===== config.mk =====
export PLATFORM = asap7
export DESIGN_NAME = seg7_scan_reader_flat
export DESIGN_NICKNAME = d
export VERILOG_FILES = /design/src/rtl/seg7_scan_reader_if.sv /design/src/rtl/seg7_scan_reader.sv /design/src/flat_wrapper.sv
export SDC_FILE = /design/constraint.sdc
export NUM_CORES = 1
export LEC_CHECK = 0
export BUFFER_PORTS_ARGS = -buffer_cell BUFx4_ASAP7_75t_R
export CORE_ASPECT_RATIO = 1.75
export CORE_MARGIN = 2.5
export CORE_UTILIZATION = 60
export CORNER = TC
export DETAILED_ROUTE_END_ITERATION = 7
export PLACE_DENSITY = 0.82
export SYNTH_ARGS = -nofsm -noshare
export SYNTH_HDL_FRONTEND = slang
export SYNTH_SLANG_ARGS = --single-unit

===== constraint.sdc =====
# times in ps, capacitances in fF
create_clock -name clk -period 400 [get_ports clk]
set_clock_uncertainty 20 [all_clocks]
set_input_delay 100 -clock clk [delete_from_list [all_inputs] [get_ports clk]]
set_output_delay 100 -clock clk [all_outputs]
set_load 3 [all_outputs]

===== src/rtl/seg7_scan_reader_if.sv =====
// Bus between a 7-segment scanner (master) and the scan reader (slave).
// With SEG7_SCAN_DP_EN defined, the decimal point signals are added.
interface seg7_scan_reader_if #(
    parameter int unsigned DIGITS = 6
);
    logic [6:0]          seg_n;
    logic [DIGITS-1:0]   dig_sel;
    logic                cap_valid;
    logic [2:0]          cap_slot;
    logic [3:0]          cap_digit;
    logic                frame_valid;
    logic [4*DIGITS-1:0] digits;
    logic [DIGITS-1:0]   digit_bad;
    logic                sel_error;
`ifdef SEG7_SCAN_DP_EN
    logic                dp_n;
    logic                cap_dp;
    logic [DIGITS-1:0]   dp_mask;

    modport master (
        output seg_n, dig_sel, dp_n,
        input  cap_valid, cap_slot, cap_digit, cap_dp, frame_valid,
               digits, digit_bad, dp_mask, sel_error
    );

    modport slave (
        input  seg_n, dig_sel, dp_n,
        output cap_valid, cap_slot, cap_digit, cap_dp, frame_valid,
               digits, digit_bad, dp_mask, sel_error
    );
`else
    modport master (
        output seg_n, dig_sel,
        input  cap_valid, cap_slot, cap_digit, frame_valid,
               digits, digit_bad, sel_error
    );

    modport slave (
        input  seg_n, dig_sel,
        output cap_valid, cap_slot, cap_digit, frame_valid,
               digits, digit_bad, sel_error
    );
`endif
endinterface


===== src/rtl/seg7_scan_reader.sv =====
// Recovers hex digits from a multiplexed active-low 7-segment bus.
// Each sample is debounced, decoded and written to a per-position slot;
// a frame is published once every slot has been captured.
// Optional decimal point capture is enabled by defining SEG7_SCAN_DP_EN.
module seg7_scan_reader #(
    parameter int unsigned STABLE_CYCLES = 4,
    parameter int unsigned DIGITS        = 6
) (
    input logic               clk,
    input logic               reset,
    seg7_scan_reader_if.slave bus
);

    localparam int unsigned CNT_W = 8;
`ifdef SEG7_SCAN_DP_EN
    localparam int unsigned SAMPLE_W = DIGITS + 8;
`else
    localparam int unsigned SAMPLE_W = DIGITS + 7;
`endif
    localparam logic [CNT_W-1:0] CNT_MAX = CNT_W'(STABLE_CYCLES);
    localparam logic [CNT_W-1:0] CNT_HIT = CNT_W'(STABLE_CYCLES - 1);

    typedef enum logic [1:0] {
        IDLE   = 2'd0,
        SETTLE = 2'd1,
        HELD   = 2'd2
    } state_t;

    state_t              state;
    logic [SAMPLE_W-1:0] sample_d;
    logic [SAMPLE_W-1:0] sample_q;
    logic [CNT_W-1:0]    stable_cnt;
    logic [DIGITS-1:0]   sel_q;
    logic [6:0]          seg_q;
    logic                sel_any;
    logic                sel_onehot;
    logic                stable_hit;
    logic [2:0]          sel_slot;
    logic [3:0]          dec_val;
    logic                dec_bad;
    logic                capture_fire;
    logic [DIGITS-1:0]   seen;
    logic                seen_full;
    logic [4*DIGITS-1:0] work_val;
    logic [4*DIGITS-1:0] work_val_next;
    logic [DIGITS-1:0]   work_bad;
    logic [DIGITS-1:0]   work_bad_next;
`ifdef SEG7_SCAN_DP_EN
    logic                dp_q;
    logic [DIGITS-1:0]   work_dp;
    logic [DIGITS-1:0]   work_dp_next;
`endif

    // Raw sample as compared for stability
    always_comb begin
`ifdef SEG7_SCAN_DP_EN
        sample_d = {bus.dp_n, bus.dig_sel, bus.seg_n};
`else
        sample_d = {bus.dig_sel, bus.seg_n};
`endif
    end

    // Input register and saturating run-length counter of identical samples
    always_ff @(posedge clk or posedge reset) begin
        if (reset) begin
            sample_q   <= '0;
            stable_cnt <= '0;
        end else begin
            sample_q <= sample_d;
            if (sample_d == sample_q) begin
                if (stable_cnt != CNT_MAX) begin
                    stable_cnt <= stable_cnt + CNT_W'(1);
                end
            end else begin
                stable_cnt <= '0;
            end
        end
    end

    // Field split and select qualification of the registered sample
    always_comb begin
        sel_q      = sample_q[DIGITS+6:7];
        seg_q      = sample_q[6:0];
        sel_any    = |sel_q;
        sel_onehot = sel_any && ((sel_q & (sel_q - DIGITS'(1))) == '0);
        stable_hit = (stable_cnt == CNT_HIT);
        sel_slot   = '0;
        for (int unsigned i = 0; i < DIGITS; i++) begin
            if (sel_q[i]) begin
                sel_slot = 3'(i);
            end
        end
    end

`ifdef SEG7_SCAN_DP_EN
    assign dp_q = sample_q[SAMPLE_W-1];
`endif

    // Active-low segment pattern (g..a) to hex value
    always_comb begin
        dec_val = 4'h0;
        dec_bad = 1'b0;
        case (seg_q)
            7'b1000000: dec_val = 4'h0;
            7'b1111001: dec_val = 4'h1;
            7'b0100100: dec_val = 4'h2;
            7'b0110000: dec_val = 4'h3;
            7'b0011001: dec_val = 4'h4;
            7'b0010010: dec_val = 4'h5;
            7'b0000010: dec_val = 4'h6;
            7'b1111000: dec_val = 4'h7;
            7'b0000000: dec_val = 4'h8;
            7'b0010000: dec_val = 4'h9;
            7'b0001000: dec_val = 4'hA;
            7'b0000011: dec_val = 4'hB;
            7'b1000110: dec_val = 4'hC;
            7'b0100001: dec_val = 4'hD;
            7'b0000110: dec_val = 4'hE;
            7'b0001110: dec_val = 4'hF;
            default: begin
                dec_val = 4'h0;
                dec_bad = 1'b1;
            end
        endcase
    end

    assign capture_fire = (state == SETTLE) && sel_any && stable_hit && sel_onehot;

    // Debounce FSM with registered capture and select-error outputs
    always_ff @(posedge clk or posedge reset) begin
        if (reset) begin
            state         <= IDLE;
            bus.cap_valid <= 1'b0;
            bus.cap_slot  <= '0;
            bus.cap_digit <= '0;
            bus.sel_error <= 1'b0;
`ifdef SEG7_SCAN_DP_EN
            bus.cap_dp    <= 1'b0;
`endif
        end else begin
            bus.cap_valid <= 1'b0;
            bus.sel_error <= 1'b0;
            case (state)
                IDLE: begin
                    if (sel_any) begin
                        state <= SETTLE;
                    end
                end
                SETTLE: begin
                    if (!sel_any) begin
                        state <= IDLE;
                    end else if (stable_hit) begin
                        state <= HELD;
                        if (sel_onehot) begin
                            bus.cap_valid <= 1'b1;
                            bus.cap_slot  <= sel_slot;
                            bus.cap_digit <= dec_val;
`ifdef SEG7_SCAN_DP_EN
                            bus.cap_dp    <= dp_q;
`endif
                        end else begin
                            bus.sel_error <= 1'b1;
                        end
                    end
                end
                HELD: begin
                    // Counter only returns to zero when the sample changes
                    if (stable_cnt == '0) begin
                        state <= sel_any ? SETTLE : IDLE;
                    end
                end
                default: state <= IDLE;
            endcase
        end
    end

    // Working slot contents after this cycle's capture, if any
    always_comb begin
        work_val_next = work_val;
        work_bad_next = work_bad;
`ifdef SEG7_SCAN_DP_EN
        work_dp_next  = work_dp;
`endif
        for (int unsigned i = 0; i < DIGITS; i++) begin
            if (capture_fire && sel_q[i]) begin
                work_val_next[4*i +: 4] = dec_val;
                work_bad_next[i]        = dec_bad;
`ifdef SEG7_SCAN_DP_EN
                work_dp_next[i]         = dp_q;
`endif
            end
        end
    end

    assign seen_full = (seen == {DIGITS{1'b1}});

    // Working slots, seen mask and frame publication
    always_ff @(posedge clk or posedge reset) begin
        if (reset) begin
            seen            <= '0;
            work_val        <= '0;
            work_bad        <= '0;
            bus.frame_valid <= 1'b0;
            bus.digits      <= '0;
            bus.digit_bad   <= '0;
`ifdef SEG7_SCAN_DP_EN
            work_dp         <= '0;
            bus.dp_mask     <= '0;
`endif
        end else begin
            work_val        <= work_val_next;
            work_bad        <= work_bad_next;
            bus.frame_valid <= 1'b0;
`ifdef SEG7_SCAN_DP_EN
            work_dp         <= work_dp_next;
`endif
            if (seen_full) begin
                // A capture landing on this edge is folded into the frame
                bus.frame_valid <= 1'b1;
                bus.digits      <= work_val_next;
                bus.digit_bad   <= work_bad_next;
`ifdef SEG7_SCAN_DP_EN
                bus.dp_mask     <= work_dp_next;
`endif
                seen            <= '0;
            end else if (capture_fire) begin
                seen <= seen | sel_q;
            end
        end
    end

endmodule

===== src/flat_wrapper.sv =====
// flat-port wrapper written by rule: the top's interface ports become plain ports
module seg7_scan_reader_flat 
#(
    parameter int unsigned STABLE_CYCLES = 4,
    parameter int unsigned DIGITS        = 6
)
  (clk, reset, bus_seg_n, bus_dig_sel, bus_cap_valid, bus_cap_slot, bus_cap_digit, bus_frame_valid, bus_digits, bus_digit_bad, bus_sel_error);
  seg7_scan_reader_if #(.DIGITS(DIGITS)) bus_i ();
  input logic clk;
  input logic reset;
  input wire logic [$bits(bus_i.seg_n)-1:0] bus_seg_n;
  input wire logic [$bits(bus_i.dig_sel)-1:0] bus_dig_sel;
  output wire logic [$bits(bus_i.cap_valid)-1:0] bus_cap_valid;
  output wire logic [$bits(bus_i.cap_slot)-1:0] bus_cap_slot;
  output wire logic [$bits(bus_i.cap_digit)-1:0] bus_cap_digit;
  output wire logic [$bits(bus_i.frame_valid)-1:0] bus_frame_valid;
  output wire logic [$bits(bus_i.digits)-1:0] bus_digits;
  output wire logic [$bits(bus_i.digit_bad)-1:0] bus_digit_bad;
  output wire logic [$bits(bus_i.sel_error)-1:0] bus_sel_error;
  assign bus_i.seg_n = bus_seg_n;
  assign bus_i.dig_sel = bus_dig_sel;
  assign bus_cap_valid = bus_i.cap_valid;
  assign bus_cap_slot = bus_i.cap_slot;
  assign bus_cap_digit = bus_i.cap_digit;
  assign bus_frame_valid = bus_i.frame_valid;
  assign bus_digits = bus_i.digits;
  assign bus_digit_bad = bus_i.digit_bad;
  assign bus_sel_error = bus_i.sel_error;
  seg7_scan_reader #(.STABLE_CYCLES(STABLE_CYCLES), .DIGITS(DIGITS)) u_core (.clk(clk), .reset(reset), .bus(bus_i));
endmodule

==> results_dict.tcl, run 1 <==
set metrics [dict create \
    ir_drop_mv 1.70 \
    clock.fmax_ghz 2.69 \
    start_util_pct 61.7 \
    internal_power_w 0.000246 \
    crit_path_end_kind "register" \
    share_clk_of_total_power_pct 43.0 \
    worst_pin_slew_ps 129 \
    grt_pass1_vias 4677 \
    swShare_pct 33.4 \
    wl_m2_um 476 \
    port_buffers 54 \
    dpl.hpwl_um 1160 \
    cap_viol_max_count 0 \
    cp.arrival_ps 401 \
    die_area_um2 268 \
    crit_required_ps 429 \
    synth_cell_types 42 \
    synth-async-reset-ratio_pct 100 \
    wl_m3_um 861 \
    cp_slowest_cell "DFFASRHQNx1" \
    cts-root-buf "BUFx4" \
    tritoncts "built" \
    cts_buffer_depth 2 \
    report.final.hold_viol_count 0 \
    grt_pass1_wl_um 2360 \
    syn_to_final_growth_pct 17.1 \
    setup_tns_ps 0 \
    synth.largest_area_cell "DFFASRHQNx1" \
    wire_per_inst_um 2.03 \
    ys_ff_latch 99 \
    worstPathCellList "AND3x2, AND4x2, AO21x2, OAI21x1, AOI22x1, OA31x2" \
    drtIter0Drc 161 \
    die_h_um 19.9 \
    place.gp.congestion 0.557 \
    criticalPathCategory "reg -> reg" \
    cts_post_setup_buffers_inserted 0 \
    grt_overflow 0 \
    path_clk_slew_ps 30 \
    seq_area_frac_synth_pct 49.5 \
    critPathMaxFanout 13 \
    cts-resized-gates 0 \
    status "finished clean" \
    drc 0 \
    combPwrFrac_pct 10.6 \
    cts_sinks 99 \
    htree_num_levels 3 \
    rsz0062_at_grt "false" \
    netlist_area_um2 75.8 \
    p_sw_w 0.000124 \
    cpPeakStageDelay_ps 85 \
    wl_m4_um 114 \
    final_area_um2 88.8 \
    fin_crit_ps 372 \
    slew_violations 0 \
    synthTopCellsByArea "DFFASRHQNx1 (50%), AOI221x1 (5.7%), OA21x2 (5.7%)" \
    postRouteAntennaNets 0 \
    cp-start-kind "register" \
    fin_crit_sh_pct 92.9 \
    setup_viol 0 \
    routed_wl_um 1490 \
    numCtsBuffers 9 \
    power_density_nw_per_um2 4170 \
    ys.flop_type "DFFASRHQNx1" \
    core-area_um2 123 \
    core.rowCount 54 \
    leakagePower_nw 69.4 \
    antennaDiodeCount 0 \
    drive_gt1_share_pct 30.9 \
    syn_area_per_cell_um2 0.162 \
    io_pins 55 \
    synthCells 467 \
    fill_cells 644 \
    grt_max_degree 41 \
    hold_buffers 0 \
    worstSkewPairLatency_ps 67 \
    vias 4892 \
    layout_common_cells "DFFASRHQNx1 (99), TIEHIx1 (99), BUFx4 (63)" \
    vias_per_cell 6.67 \
    synth_top_area_share_pct 49.5 \
    slew_headroom_pct 59.8 \
    nNetsFinal 635 \
    hold_class "in -> reg" \
    die_w_um 13.5 \
    post_dp_cell_area_um2 87.1 \
    grt_util_all_layers_pct 6.81 \
    yosysWarnings 1 \
    first_pass_iters 4 \
    pwr-share-seq_pct 46.4 \
]
==> state kept, by name, summed over array words and instances, names as in the netlist <==
name / cells
u_core.bus.frame_valid: 1
u_core.state: 2
u_core.bus.cap_slot: 3
u_core.work_bad: 6
u_core.bus.cap_valid: 1
u_core.bus.digits: 24
u_core.bus.digit_bad: 6
u_core.stable_cnt: 8
u_core.work_val: 24
u_core.sample_q: 13
u_core.bus.cap_digit: 4
u_core.bus.sel_error: 1
u_core.seen: 6
==> cell usage after synthesis (2+ instances only) <==
library cell,n
AND5x1,4
BUFx3,6
AND2x2,16
OR2x2,8
BUFx2,7
OA31x2,7
NAND2x1,44
AO21x1,8
AND4x1,11
OAI21x1,6
OR5x1,3
BUFx6f,9
AND5x2,2
AOI221x1,21
AOI22x1,5
OR4x1,5
AND2x4,4
OA21x2,42
AND4x2,2
OR3x1,5
AND3x1,41
BUFx4f,3
AOI21x1,8
XOR2x2,16
NOR2x1,9
INVx1,60
BUFx12f,2
DFFASRHQNx1,99
==> power by group through the flow <==
stage,Clock [W],Sequential (W),Combinational (W)
5_1_grt,0.000167,0.000172,0.0000412
2_1_floorplan,0,0.000176,0.0000321
3_5_place_dp,0,0.000178,0.0000384
6_report,0.000159,0.000172,0.0000391
4_1_cts,0.000160,0.000172,0.0000385
3_3_place_gp,0,0.000177,0.0000380
==> through the flow <==
step / hold WS, ps / power, W / std cells / utilization, % / worst slack [ps]
floorplan: 35.0 / 0.000208 / 565 / - / 17.5
global placement: 36.8 / 0.000215 / 717 / 71.0 / 43.4
detailed placement: 38.3 / 0.000216 / 717 / 71.0 / 35.6
CTS: 18.0 / 0.000370 / 733 / 72.3 / 33.1
global route: 14.7 / 0.000380 / 733 / 72.3 / 17.7
finish: 17.1 / 0.000370 / 733 / 72.3 / 28.3
==> critical path, delay by kind of cell (launching register included) <==
family             cells  cell delay [ps]
AOI/OAI and AO/OA      4              160
DFF                    1               85
and+or+nand+nor        2               83
==> metal layers <==
| metal | part of all wire, % | track usage (%) | vias up |
|---|---|---|---|
| M7 | 0 | 0 | - |
| M6 | 0 | 0 | 0 |
| M5 | 2.2 | 1.67 | 0 |
| M3 | 58 | 16.1 | 260 |
| M4 | 7.7 | 1.97 | 41 |
| M1 | - | - | 1795 |
| M2 | 32 | 12.9 | 2796 |
==> final timing paths <==
| check | start | to | slack (ps) | cells after the start |
|---|---|---|---|---|
| max | u_core.sample_q[10]$_DFF_PP0_ | u_core.bus.digit_bad[0]$_DFFE_PP0P_ | 28 | 6 |
| min | bus_seg_n[0] | u_core.sample_q[0]$_DFF_PP0_ | 17 | 1 |
| max reg2reg | u_core.sample_q[10]$_DFF_PP0_ | u_core.bus.digit_bad[0]$_DFFE_PP0P_ | 28 | 6 |
| min reg2reg | u_core.work_val[22]$_DFF_PP0_ | u_core.work_val[22]$_DFF_PP0_ | 37 | 1 |
| max in group asynchronous | reset | u_core.bus.cap_valid$_DFF_PP0_ | 229 | 3 |
| min in group asynchronous | reset | u_core.bus.digits[20]$_DFFE_PP0P_ | 34 | 2 |
==> logic make-up (layout without fill, tap and decap cells) <==
logic type             count (synthesis)  in the layout  synth area share, %
XOR/XNOR                              16             16                 3.38
other                                  1             99               0.0577
AO/OA/AOI/OAI                        101            101                 18.1
flip-flops                            99             99                 49.5
buffers and inverters                 88            148                 7.87
AND/OR/NAND/NOR                      162            162                 21.1
==> final cells by class <==
cell class	count	area [µm²]	area share [%]
tie cells	99	4.33	4.88
clock inverters	4	0.292	0.328
multi-input cells	279	32.3	36.4
inverters	60	2.65	2.99
repair buffers	72	7.20	8.11
clock buffers	12	1.34	1.51
well taps	108	3.15	3.55
flip-flops and latches	99	37.5	42.3
(Power assumes the default switching activity.)
==> run 2: changes to the inputs <==
--- a/config.mk
+++ b/config.mk
@@ -8,10 +8,12 @@
 export BUFFER_PORTS_ARGS = -buffer_cell BUFx4_ASAP7_75t_R
 export CORE_ASPECT_RATIO = 1.75
 export CORE_MARGIN = 2.5
-export CORE_UTILIZATION = 60
+export CORE_UTILIZATION = 54
 export CORNER = TC
+export CTS_CLUSTER_SIZE = 20
 export DETAILED_ROUTE_END_ITERATION = 7
-export PLACE_DENSITY = 0.82
+export MAX_ROUTING_LAYER = M5
+export PLACE_DENSITY = 0.78
 export SYNTH_ARGS = -nofsm -noshare
 export SYNTH_HDL_FRONTEND = slang
 export SYNTH_SLANG_ARGS = --single-unit
==> constraint.sdc (replaced) <==
# times in ps, capacitances in fF
create_clock -name clk -period 330 [get_ports clk]
set_clock_uncertainty 20 [all_clocks]
set_input_delay 82.5 -clock clk [delete_from_list [all_inputs] [get_ports clk]]
set_output_delay 82.5 -clock clk [all_outputs]
set_load 3 [all_outputs]
==> results_dict.tcl, run 2 (synthesis gave the netlist of run 1 again) <==
set metrics [dict create \
    cap_viol_max_count 0 \
    path_clk_slew_ps 30 \
    tritoncts "built" \
    power_density_nw_per_um2 4910 \
    fin_crit_sh_pct 101 \
    grt_util_all_layers_pct 8.53 \
    setup_tns_ps -14.7 \
    drive_gt1_share_pct 37.3 \
    start_util_pct 55.3 \
    cp.arrival_ps 361 \
    core.rowCount 57 \
    antennaDiodeCount 0 \
    grt_pass1_vias 4807 \
    violations "setup timing" \
    status "finished with violations" \
    criticalPathCategory "reg -> reg" \
    place.gp.congestion 0.624 \
    crit_required_ps 359 \
    setup_ws_ps -2.69 \
    seqCellArea_um2 37.5 \
    core-area_um2 137 \
    slew_violations 0 \
    multi_input_area_um2 33.0 \
    r2r-end "u_core.work_bad[0]$_DFF_PP0_" \
    vias 5154 \
    reg2reg_slack_ps -3 \
    r2r_start "u_core.sample_q[4]$_DFF_PP0_" \
    cts_sinks 99 \
    cp-start-kind "register" \
    grt_max_degree 46 \
    slew_headroom_pct 71.0 \
    leakagePower_nw 80.6 \
    die_h_um 20.7 \
    grt_pass1_wl_um 2480 \
    clock.fmax_ghz 3.01 \
    ir_drop_mv 2.13 \
    fin_crit_ps 333 \
    routed_wl_um 1610 \
    numCtsBuffers 9 \
    nNetsFinal 696 \
    drtIter0Drc 110 \
    vias_per_cell 6.44 \
    report.final.hold_viol_count 0 \
    layout_common_cells "DFFASRHQNx1 (99), TIEHIx1 (99), BUFx4 (63)" \
    syn_to_final_growth_pct 26.0 \
    wire_per_inst_um 2.01 \
    dpl.hpwl_um 1190 \
    cts_buffer_depth 2 \
    drc 0 \
    cts-root-buf "BUFx4" \
    port_buffers 54 \
    die_w_um 14.0 \
    grt_overflow 0 \
    fin_util_pct 69.7 \
    worstSkewPairLatency_ps 67 \
    setup_viol 13 \
    worstRegToRegCells 6 \
    die_area_um2 289 \
    postRouteAntennaNets 0 \
    worst_pin_slew_ps 93.0 \
    io_pins 55 \
    first_pass_iters 4 \
    rsz0062_at_grt "true" \
    critPathMaxFanout 6 \
    crit_path_end_kind "register" \
    fill_cells 673 \
    htree_num_levels 3 \
    hold_class "in -> async" \
    reg_top3 "u_core.bus.digits x24, u_core.work_val x24, u_core.sample_q x13" \
]
-- run 2: cell types whose count changed in the layout (fill, tap and decap cells not counted), sizes merged --
cell,before,now
INV,64,63
AO21,9,10
CKINVDC,0,1
OA31,7,8
BUF,84,142
NOR3,2,3
-- run 2: layer usage --
metal | track usage, % | wire, µm | share of wire [%]
M3 | 15.6 | 937 | 58
M7 | - | 0 | 0
M6 | - | 0 | 0
M4 | 1.93 | 122 | 7.6
M5 | 1.21 | 26 | 1.6
M2 | 12.5 | 521 | 32
-- run 2: timing repair --
| item | in CTS | in global routing |
|---|---|---|
| pin swaps | 2 | 10 |
| hold buffers | 2 | 11 |
| cloned | 1 | 2 |
| resized for setup | 1 | 6 |
| endpoints found under the setup margin | 20 | 44 |
| endpoints found under the hold margin | 2 | 11 |
| setup buffers | 5 | 6 |
-- run 2: where the power goes --
group | switching (W) | internal [W] | total [W]
logic | 0.0000342 | 0.0000250 | 0.0000592
registers | 0.00000333 | 0.000203 | 0.000207
clock network | 0.000123 | 0.0000801 | 0.000203
total | 0.000160 | 0.000309 | 0.000469
-- run 2: final cells by class --
class	count	share of cell area, %
Clock buffer	12	1.40
Multi-Input combinational cell	282	34.5
Timing Repair Buffer	130	13.4
Tap cell	114	3.48
Tie cell	99	4.53
Sequential cell	99	39.3
Inverter	60	2.79
Clock inverter	4	0.641
-- run 2: worst max-delay path: stages (launching register included) --
cell	delay, ps
DFFASRHQNx1	79
AND5x1	40
AND3x1	21
AO21x1	26
OR4x2	60
NOR3x1	36
OA21x2	32
-- run 2: metrics by stage --
| stage | worst slack, ps | power (W) | cell area [µm²] | std cells | hold slack, ps |
|---|---|---|---|---|---|
| after floorplan | 0.0356 | 0.000252 | 80.1 | 565 | 35.0 |
| after global placement | -1.81 | 0.000265 | 90.9 | 757 | 37.1 |
| after detailed placement | -8.22 | 0.000265 | 90.9 | 757 | 38.0 |
| after CTS | 0.235 | 0.000464 | 93.6 | 781 | 0.00552 |
| after global routing | -8.52 | 0.000482 | 95.6 | 800 | 13.2 |
| final | -2.69 | 0.000469 | 95.6 | 800 | 14.2 |
-- run 2: worst max path at each step --
stage	to	start	slack (ps)
final	u_core.work_bad[0]$_DFF_PP0_	u_core.sample_q[4]$_DFF_PP0_	-3
after global routing	u_core.work_bad[1]$_DFF_PP0_	u_core.sample_q[4]$_DFF_PP0_	-9
after CTS	u_core.bus.cap_digit[0]$_DFFE_PP0P_	u_core.sample_q[10]$_DFF_PP0_	0.2
after detailed placement	u_core.bus.digit_bad[3]$_DFFE_PP0P_	u_core.sample_q[4]$_DFF_PP0_	-8
after global placement	u_core.bus.digit_bad[1]$_DFFE_PP0P_	u_core.sample_q[4]$_DFF_PP0_	-2
after floorplan	u_core.bus.digit_bad[2]$_DFFE_PP0P_	u_core.sample_q[9]$_DFF_PP0_	0.04
==> run 3: changes to the inputs <==
--- a/config.mk
+++ b/config.mk
@@ -6,7 +6,7 @@
 export NUM_CORES = 1
 export LEC_CHECK = 0
 export BUFFER_PORTS_ARGS = -buffer_cell BUFx4_ASAP7_75t_R
-export CORE_ASPECT_RATIO = 1.75
+export CORE_ASPECT_RATIO = 0.7
 export CORE_MARGIN = 2.5
 export CORE_UTILIZATION = 54
 export CORNER = TC
==> results_dict.tcl, run 3 (synthesis gave the netlist of run 1 again) <==
set metrics [dict create \
    criticalPathCategory "reg -> reg" \
    dpl_worst_slack_ps -15.9 \
    cap_viol_max_count 0 \
    nNetsFinal 691 \
    reg2reg_slack_ps -0.6 \
    core-area_um2 133 \
    tritoncts "built" \
    fin_crit_sh_pct 100 \
    start_util_pct 56.9 \
    drive_gt1_share_pct 37.2 \
    vias 5174 \
    hold_class "in -> async" \
    final-instance-count-excl-fill 751 \
    post_dp_cell_area_um2 88.9 \
    critPathMaxFanout 6 \
    slew_headroom_pct 69.2 \
    postRouteAntennaNets 0 \
    die_w_um 19.2 \
    die_area_um2 286 \
    reg_top3 "u_core.bus.digits x24, u_core.work_val x24, u_core.sample_q x13" \
    cts_sinks 99 \
    report.final.hold_viol_count 0 \
    syn_to_final_growth_pct 23.0 \
    grt_pass1_vias 4754 \
    cp_slowest_cell "DFFASRHQNx1" \
    core.rowCount 35 \
    slew_violations 0 \
    wl_m2_um 584 \
    clock.fmax_ghz 3.02 \
    cp.arrival_ps 361 \
    cpPeakStageDelay_ps 77 \
    dpl.hpwl_um 1190 \
    leakagePower_nw 78.8 \
    wl_m4_um 201 \
    worstSkewPairLatency_ps 67 \
    final_area_um2 93.3 \
    cts_buffer_depth 2 \
    drtIter0Drc 80 \
    cp_num_buf_inv 0 \
    place.gp.congestion 0.607 \
    grt_overflow 0 \
    grt_pass1_wl_um 2490 \
    power_density_nw_per_um2 5000 \
    rsz0062_at_grt "true" \
    setup_ws_ps -0.620 \
    port_buffers 54 \
    cts-root-buf "BUFx4" \
    violations "setup timing" \
    cp-start-kind "register" \
    worstPathCellList "AND5x1, AND3x1, AO21x1, OR4x2, NOR3x1, OA21x2" \
    routed_wl_um 1590 \
    crit_required_ps 360 \
    worst_pin_slew_ps 98.4 \
    vias_per_cell 6.89 \
    fin_crit_ps 331 \
    status "finished with violations" \
    fin_util_pct 70.0 \
    die_h_um 14.9 \
    antennaDiodeCount 0 \
    grt_util_all_layers_pct 8.63 \
    first_pass_iters 4 \
    setup_viol 1 \
    numCtsBuffers 9 \
    ir_drop_mv 2.59 \
    path_delay_family "simple AND/OR/NAND/NOR gates" \
    io_pins 55 \
    post-place-cells 707 \
    drc 0 \
    wl_m3_um 766 \
    grt_max_degree 41 \
    htree_num_levels 3 \
    layout_common_cells "DFFASRHQNx1 (99), TIEHIx1 (99), BUFx4 (63)" \
    crit_path_end_kind "register" \
    path_clk_slew_ps 30 \
    wire_per_inst_um 2.11 \
]
-- run 3: cell count changes in the layout (fill, tap and decap cells not counted), moves of 2 or more --
cell,previous run,this run
BUFx8,2,0
BUFx10,0,2
BUFx6f,13,8
AND3x4,2,0
INVx6,0,3
-- run 3: area by class of cell --
cell class | instances | area, µm²
Inverter | 60 | 2.67
Timing Repair Buffer | 126 | 12.2
Tap cell | 70 | 2.04
Sequential cell | 99 | 37.5
Tie cell | 99 | 4.33
Clock buffer | 10 | 1.12
Multi-Input combinational cell | 281 | 32.8
Fill cell | 641 | 39.9
Clock inverter | 6 | 0.583
-- run 3: worst paths after layout --
path | start | to | cells after the start
worst max-delay path | u_core.sample_q[2]$_DFF_PP0_ | u_core.work_bad[3]$_DFF_PP0_ | 6
worst min-delay path | reset | u_core.bus.digits[23]$_DFFE_PP0P_ | 2
worst max register to register | u_core.sample_q[2]$_DFF_PP0_ | u_core.work_bad[3]$_DFF_PP0_ | 6
worst min register to register | u_core.seen[0]$_DFFE_PP0P_ | u_core.seen[0]$_DFFE_PP0P_ | 1
max in group asynchronous | reset | u_core.stable_cnt[1]$_DFFE_PP0P_ | 3
min in group clk | bus_seg_n[3] | u_core.sample_q[3]$_DFF_PP0_ | 2
-- run 3: repair_timing --
| item | 4_1_cts | 5_1_grt |
|---|---|---|
| hold buffers | 13 | 0 |
| setup buffers | 9 | 4 |
| setup endpoints to repair | 31 | 57 |
| cloned | 1 | 1 |
| endpoints found under the hold margin | 13 | 0 |
| gates resized for setup | 3 | 4 |
| pin swaps | 6 | 18 |
-- run 3: routing by layer --
layer	share of wire [%]	vias up	GRT usage [%]
M3	48	344	12.8
M4	13	37	3.05
M5	2.1	0	1.17
M6	0	0	-
M1	-	1911	-
M7	0	-	-
M2	37	2882	15.4
-- run 3: where the power goes --
group	switching (W)	internal (W)
registers	0.00000287	0.000203
clock network	0.000128	0.0000726
logic	0.0000343	0.0000249
-- run 3: metrics by stage --
stage                     setup TNS, ps  power (W)  hold WS (ps)
after floorplan                       0   0.000252          35.0
after global placement            -26.8   0.000264          36.7
after detailed placement           -172   0.000265          37.1
after CTS                             0   0.000466          13.7
after global routing              -63.3   0.000482          11.2
final                            -0.620   0.000466          14.0
